`config.mk`:
```
export PLATFORM = ihp-sg13g2
export DESIGN_NAME = wb_regfile
export DESIGN_NICKNAME = d
export VERILOG_FILES = /design/src/rtl/wb_regfile.sv
export SDC_FILE = /design/constraint.sdc
export NUM_CORES = 2
export LEC_CHECK = 0
export BUFFER_PORTS_ARGS = -buffer_cell sg13g2_buf_2
export CAP_MARGIN = 10
export CORE_ASPECT_RATIO = 0.75
export CORE_MARGIN = 22
export CORE_UTILIZATION = 60
export CTS_CLUSTER_SIZE = 4
export DETAILED_ROUTE_END_ITERATION = 6
export PLACE_DENSITY = 0.81
export SKIP_CTS_REPAIR_TIMING = 1
export SYNTH_ARGS = -nofsm -noshare
export SYNTH_HDL_FRONTEND = slang
export SYNTH_SLANG_ARGS = --single-unit
```
`constraint.sdc`:
```
create_clock -name clk -period 1.93 [get_ports clk]
set_clock_uncertainty 0.1 [all_clocks]
set_input_delay 0 -clock clk [delete_from_list [all_inputs] [get_ports clk]]
set_output_delay 0 -clock clk [all_outputs]
set_load 0.01 [all_outputs]
```
`src/rtl/wb_regfile.sv`:
```
// Writeback stage + architectural register file: writeback mux, two combinational read ports,
// registered forward copy of the last commit, and a retire counter. Optional macro: WB_REGFILE_BYPASS_EN.
module wb_regfile #(
    parameter int XLEN = 64,
    parameter int NREG = 32
) (
    input  logic            clk,
    input  logic            reset,
    input  logic [XLEN-1:0] MEMWB_read_data,
    input  logic [XLEN-1:0] MEMWB_Result,
    input  logic            MEMWB_MemtoReg,
    input  logic            MEMWB_RegWrite,
    input  logic [4:0]      MEMWB_inst2,
    input  logic [4:0]      rs1,
    input  logic [4:0]      rs2,
    output logic [XLEN-1:0] ReadData1,
    output logic [XLEN-1:0] ReadData2,
    output logic [XLEN-1:0] wb_data,
    output logic            wb_fwd_valid,
    output logic [4:0]      wb_fwd_rd,
    output logic [XLEN-1:0] wb_fwd_data,
    output logic [31:0]     retire_count
);

    logic [XLEN-1:0] r_regs [NREG];
    logic            r_fwd_valid;
    logic [4:0]      r_fwd_rd;
    logic [XLEN-1:0] r_fwd_data;
    logic [31:0]     r_retire_count;

    logic            w_commit;
    logic [31:0]     w_retire_cur;
    logic [XLEN-1:0] w_rd1;
    logic [XLEN-1:0] w_rd2;

    assign wb_data = MEMWB_MemtoReg ? MEMWB_read_data : MEMWB_Result;

    // x0 writes are architectural no-ops; gating with reset also drops commits during reset
    assign w_commit = MEMWB_RegWrite && (MEMWB_inst2 != 5'd0) && reset;

    // Counter next-state is taken from this net so the current count has a single observation point
    assign w_retire_cur = r_retire_count;

    always_ff @(posedge clk or negedge reset) begin
        if (!reset) begin
            for (int i = 0; i < NREG; i++) r_regs[i] <= '0;
            r_fwd_valid    <= 1'b0;
            r_fwd_rd       <= 5'd0;
            r_fwd_data     <= '0;
            r_retire_count <= 32'd0;
        end else begin
            r_fwd_valid <= w_commit;
            if (w_commit) begin
                r_regs[MEMWB_inst2] <= wb_data;
                r_fwd_rd            <= MEMWB_inst2;
                r_fwd_data          <= wb_data;
                r_retire_count      <= w_retire_cur + 32'd1;
            end
        end
    end

    always_comb begin
        w_rd1 = '0;
        w_rd2 = '0;
        if (reset && (rs1 != 5'd0)) w_rd1 = r_regs[rs1];
        if (reset && (rs2 != 5'd0)) w_rd2 = r_regs[rs2];
`ifdef WB_REGFILE_BYPASS_EN
        // Write-before-read: a same-cycle commit is visible to decode immediately
        if (w_commit && (rs1 == MEMWB_inst2)) w_rd1 = wb_data;
        if (w_commit && (rs2 == MEMWB_inst2)) w_rd2 = wb_data;
`endif
    end

    assign ReadData1    = w_rd1;
    assign ReadData2    = w_rd2;
    assign wb_fwd_valid = r_fwd_valid;
    assign wb_fwd_rd    = r_fwd_rd;
    assign wb_fwd_data  = r_fwd_data;
    assign retire_count = w_retire_cur;

endmodule

```
==> flow_summary.yaml <==
floorplan:
  core-area_um2: 343000
  die_w_um: 721
  fp.dieArea_um2: 398000
  start_util_pct: 60.2
  io_pins: 441
  num_rows: 134
  die_h_um: 552
  tap-cell-count: 0
final_layout:
  fin_area_um2: 256000
  layout-drive-gt1-share_pct: 17.3
  nets: 13100
  synthToLayoutAreaGrowth_pct: 23.9
job:
  drv_cap: 0
power:
  total_power_w: 0.171
  combPwrFrac_pct: 11.6
  clkPwrFrac_pct: 44.5
  switchingPower_w: 0.0369
  powerDensity_nw_per_um2: 668
  p_seq_share_pct: 43.9
  p_leak_nw: 8370
  p_sw_share_pct: 21.6
  peakVddDrop_mv: 19.8
  p_int_w: 0.134
critical_path:
  crit_top_cell: "buf_2"
  rrSetupSlack_ps: 200
  cp.required_ps: 1830
  crit_arrival_ps: 2050
  path_buf_inv: 7
  path_delay_family: "buffers and inverters"
  worstPathMaxFanout: 8
  cp-start-kind: "input port"
  reg2reg_depth: 7
  max_stage_delay_ps: 560
  end_kind: "output pin"
  r2r-start: "retire_count[4]$_DFFE_PN0P_"
  crit_chain: "buf_2 > buf_4 > buf_2 > and2_1 > buf_2 > a22oi_1 > inv_1 > nor4_2 > nor4_2 > buf_1 > buf_2"
  cp_slowest_cell: "nor4_2"
  worstSetupPathType: "input port to output pin"
  reg2reg_to: "retire_count[21]$_DFFE_PN0P_"
outcome:
  status: "complete, but fails checks"
  violations: "fanout limit, setup timing"
clocking:
  clock_sinks: 2086
  clk_latency_ps: 470
  cts_max_path_buffers: 4
  clk_pin_slew_ps: 20
  cts_max_level: 7
  numCtsBuffers: 667
  clockRootBuffer: "buf_16"
  cts_tree: "done"
sta:
  hold_viol_final: 0
  slew_viol_final: 0
  worst_slack_ps: -218
  finalCritPeriodShare_pct: 111
  worstMarginPinSlew_ps: 685
  fin_crit_ps: 2150
  slew_headroom_pct: 72.7
  rsz0062_at_grt: "yes"
  drv_fanout: 2
  fin_setup_tns_ps: -1450
  timing.fmax_mhz: 466
  finalSetupViolations: 21
place:
  dp_hpwl_mm: 463
  placed_area_um2: 218000
  portBuffers: 440
  place_congestion: 0.573
synthesis:
  synth_top_area_cell: "dfrbpq_1"
  synth.area.top_cells: "dfrbpq_1, mux4_1, a21oi_1, nor2_1, buf_4"
  synth_area_per_cell_um2: 19.8
  synth_nets: 10600
  syn_inst: 10400
  yosysSeqAreaShare_pct: 49.6
  synth.distinct_cells: 33
  ys_seq_elements: 2086
  yosysWarnings: 1
  synth_top_area_share_pct: 49.6
  syn-cell-area_um2: 206000
grt:
  grtUsageTotal_pct: 21.5
  grt_overflow: 0
  grt_start_max_net_pins: 17
  grt_pass1_vias: 104000
  antenna_found_initial: 4
  grt_pass1_wl_mm: 972
min_path:
  whs_path_depth: 5
  hold_path.class: "input port to register"
  worstHoldStart: "MEMWB_Result[7]"
  worstHoldEndpoint: "wb_fwd_data[7]$_DFFE_PN0P_"
routing:
  drt_iter0_drc: 15700
  route.detailed.drc: 0
  wl_mm: 726
  vias: 115000
  drtAntennaViolNets: 0
  viasPerCell: 8.85
  wl_per_cell_um: 55.8
  dr.pass1.iters: 5
## metrics by stage
stage	std cells	hold WS [ps]	utilization [%]	worst slack, ps
6_report	13000	35.8	74.6	-218
5_1_grt	13000	8.58	74.5	-258
4_1_cts	12800	-519	73.4	-696
3_5_place_dp	12100	135	63.6	-642
3_3_place_gp	12100	133	63.6	-585
2_1_floorplan	10400	-2.99	-	446
## Yosys cell counts (all sizes together)
cell type,count
xor2,7
or2,34
buf,1233
nand4,13
and2,57
and4,2
nand3,22
and3,2
nor3,24
nor4,8
nor2,2099
xnor2,25
inv,96
nand2,240
nand2b,206
a21oi,2184
nand3b,6
mux4,837
o21ai,403
a21o,53
a221oi,178
a22oi,193
mux2,301
nor2b,100
dfrbpq,2086
## kinds of logic (layout without fill, tap and decap cells)
kind of cell	count (synthesis)	after routing	synth area share (%)
and+or+nand+nor	2813	2813	10.4
buffers and inverters	1329	3944	7.76
AOI/OAI and AO/OA	3011	3011	14.0
other	0	3	0
xor gates and xnor gates	32	32	0.225
DFF	2086	2086	49.6
muxes	1138	1138	18.1
## layout by cell type, fill, tap and decap left out, types with 7 or more instances in the layout
cell type | synthesis | final
a21o_1 | 53 | 44
a21o_2 | 0 | 9
a21oi_1 | 2184 | 2172
a21oi_2 | 0 | 12
a221oi_1 | 178 | 178
a22oi_1 | 193 | 193
and2_1 | 57 | 57
buf_1 | 290 | 1570
buf_16 | 1 | 740
buf_2 | 371 | 974
buf_4 | 386 | 161
buf_8 | 185 | 235
dfrbpq_1 | 2086 | 2008
dfrbpq_2 | 0 | 78
dlygate4sd3_1 | 0 | 167
inv_1 | 95 | 95
mux2_1 | 301 | 301
mux4_1 | 837 | 837
nand2_1 | 236 | 236
nand2b_1 | 206 | 202
nand3_1 | 22 | 22
nand4_1 | 13 | 13
nor2_1 | 2096 | 2090
nor2_2 | 3 | 9
nor2b_1 | 100 | 94
nor3_1 | 23 | 17
nor3_2 | 1 | 7
o21ai_1 | 403 | 403
or2_1 | 34 | 31
xnor2_1 | 25 | 25
xor2_1 | 7 | 7
## worst min-delay path: stages
cell	delay, ps
buf_2	70
nor2b_1	80
a21oi_1	40
buf_1	250
o21ai_1	120
## routing by layer
metal,vias up,GRT usage (%),wire length [µm]
Metal3,14100,31.4,287000
Metal5,-,0.423,10100
Metal1,45000,-,-
Metal2,55000,48.1,287000
Metal4,1066,8.65,142000
## registers in the layout, summed over array words and instances, names as in the netlist
register      flops
r_regs         1984
retire_count     32
wb_fwd_data      64
wb_fwd_valid      1
wb_fwd_rd         5
## area by class of cell
class | instances | area [µm²]
Inverter | 96 | 528
Multi-Input combinational cell | 6994 | 88300
Timing Repair Buffer | 3110 | 31000
Antenna cell | 3 | 16.3
Clock inverter | 1 | 7.26
Clock buffer | 737 | 33400
Sequential cell | 2086 | 102000
Fill cell | 11200 | 87200
## how the worst max path moves through the flow
stage                                 from                      endpoint  slack (ps)  cells after the start
6_report                            rs2[0]                 ReadData2[40]        -220                     11
5_1_grt                MEMWB_read_data[38]                   wb_data[38]        -260                      8
4_1_cts                             rs2[2]                 ReadData2[40]        -700                     10
3_5_place_dp                        rs2[2]                 ReadData2[40]        -640                     10
3_3_place_gp                        rs2[2]                 ReadData2[40]        -590                     10
2_1_floorplan  retire_count[2]$_DFFE_PN0P_  retire_count[28]$_DFFE_PN0P_         450                     10
## power by group through the flow
stage                     sequential [W]  clock, W  combinational (W)
after global routing              0.0752    0.0770             0.0207
final                             0.0749    0.0760             0.0198
after global placement            0.0734         0             0.0163
after CTS                         0.0742    0.0749             0.0184
after detailed placement          0.0740         0             0.0172
after floorplan                   0.0723         0             0.0119
Note: power is estimated with default switching activity, not from simulation.
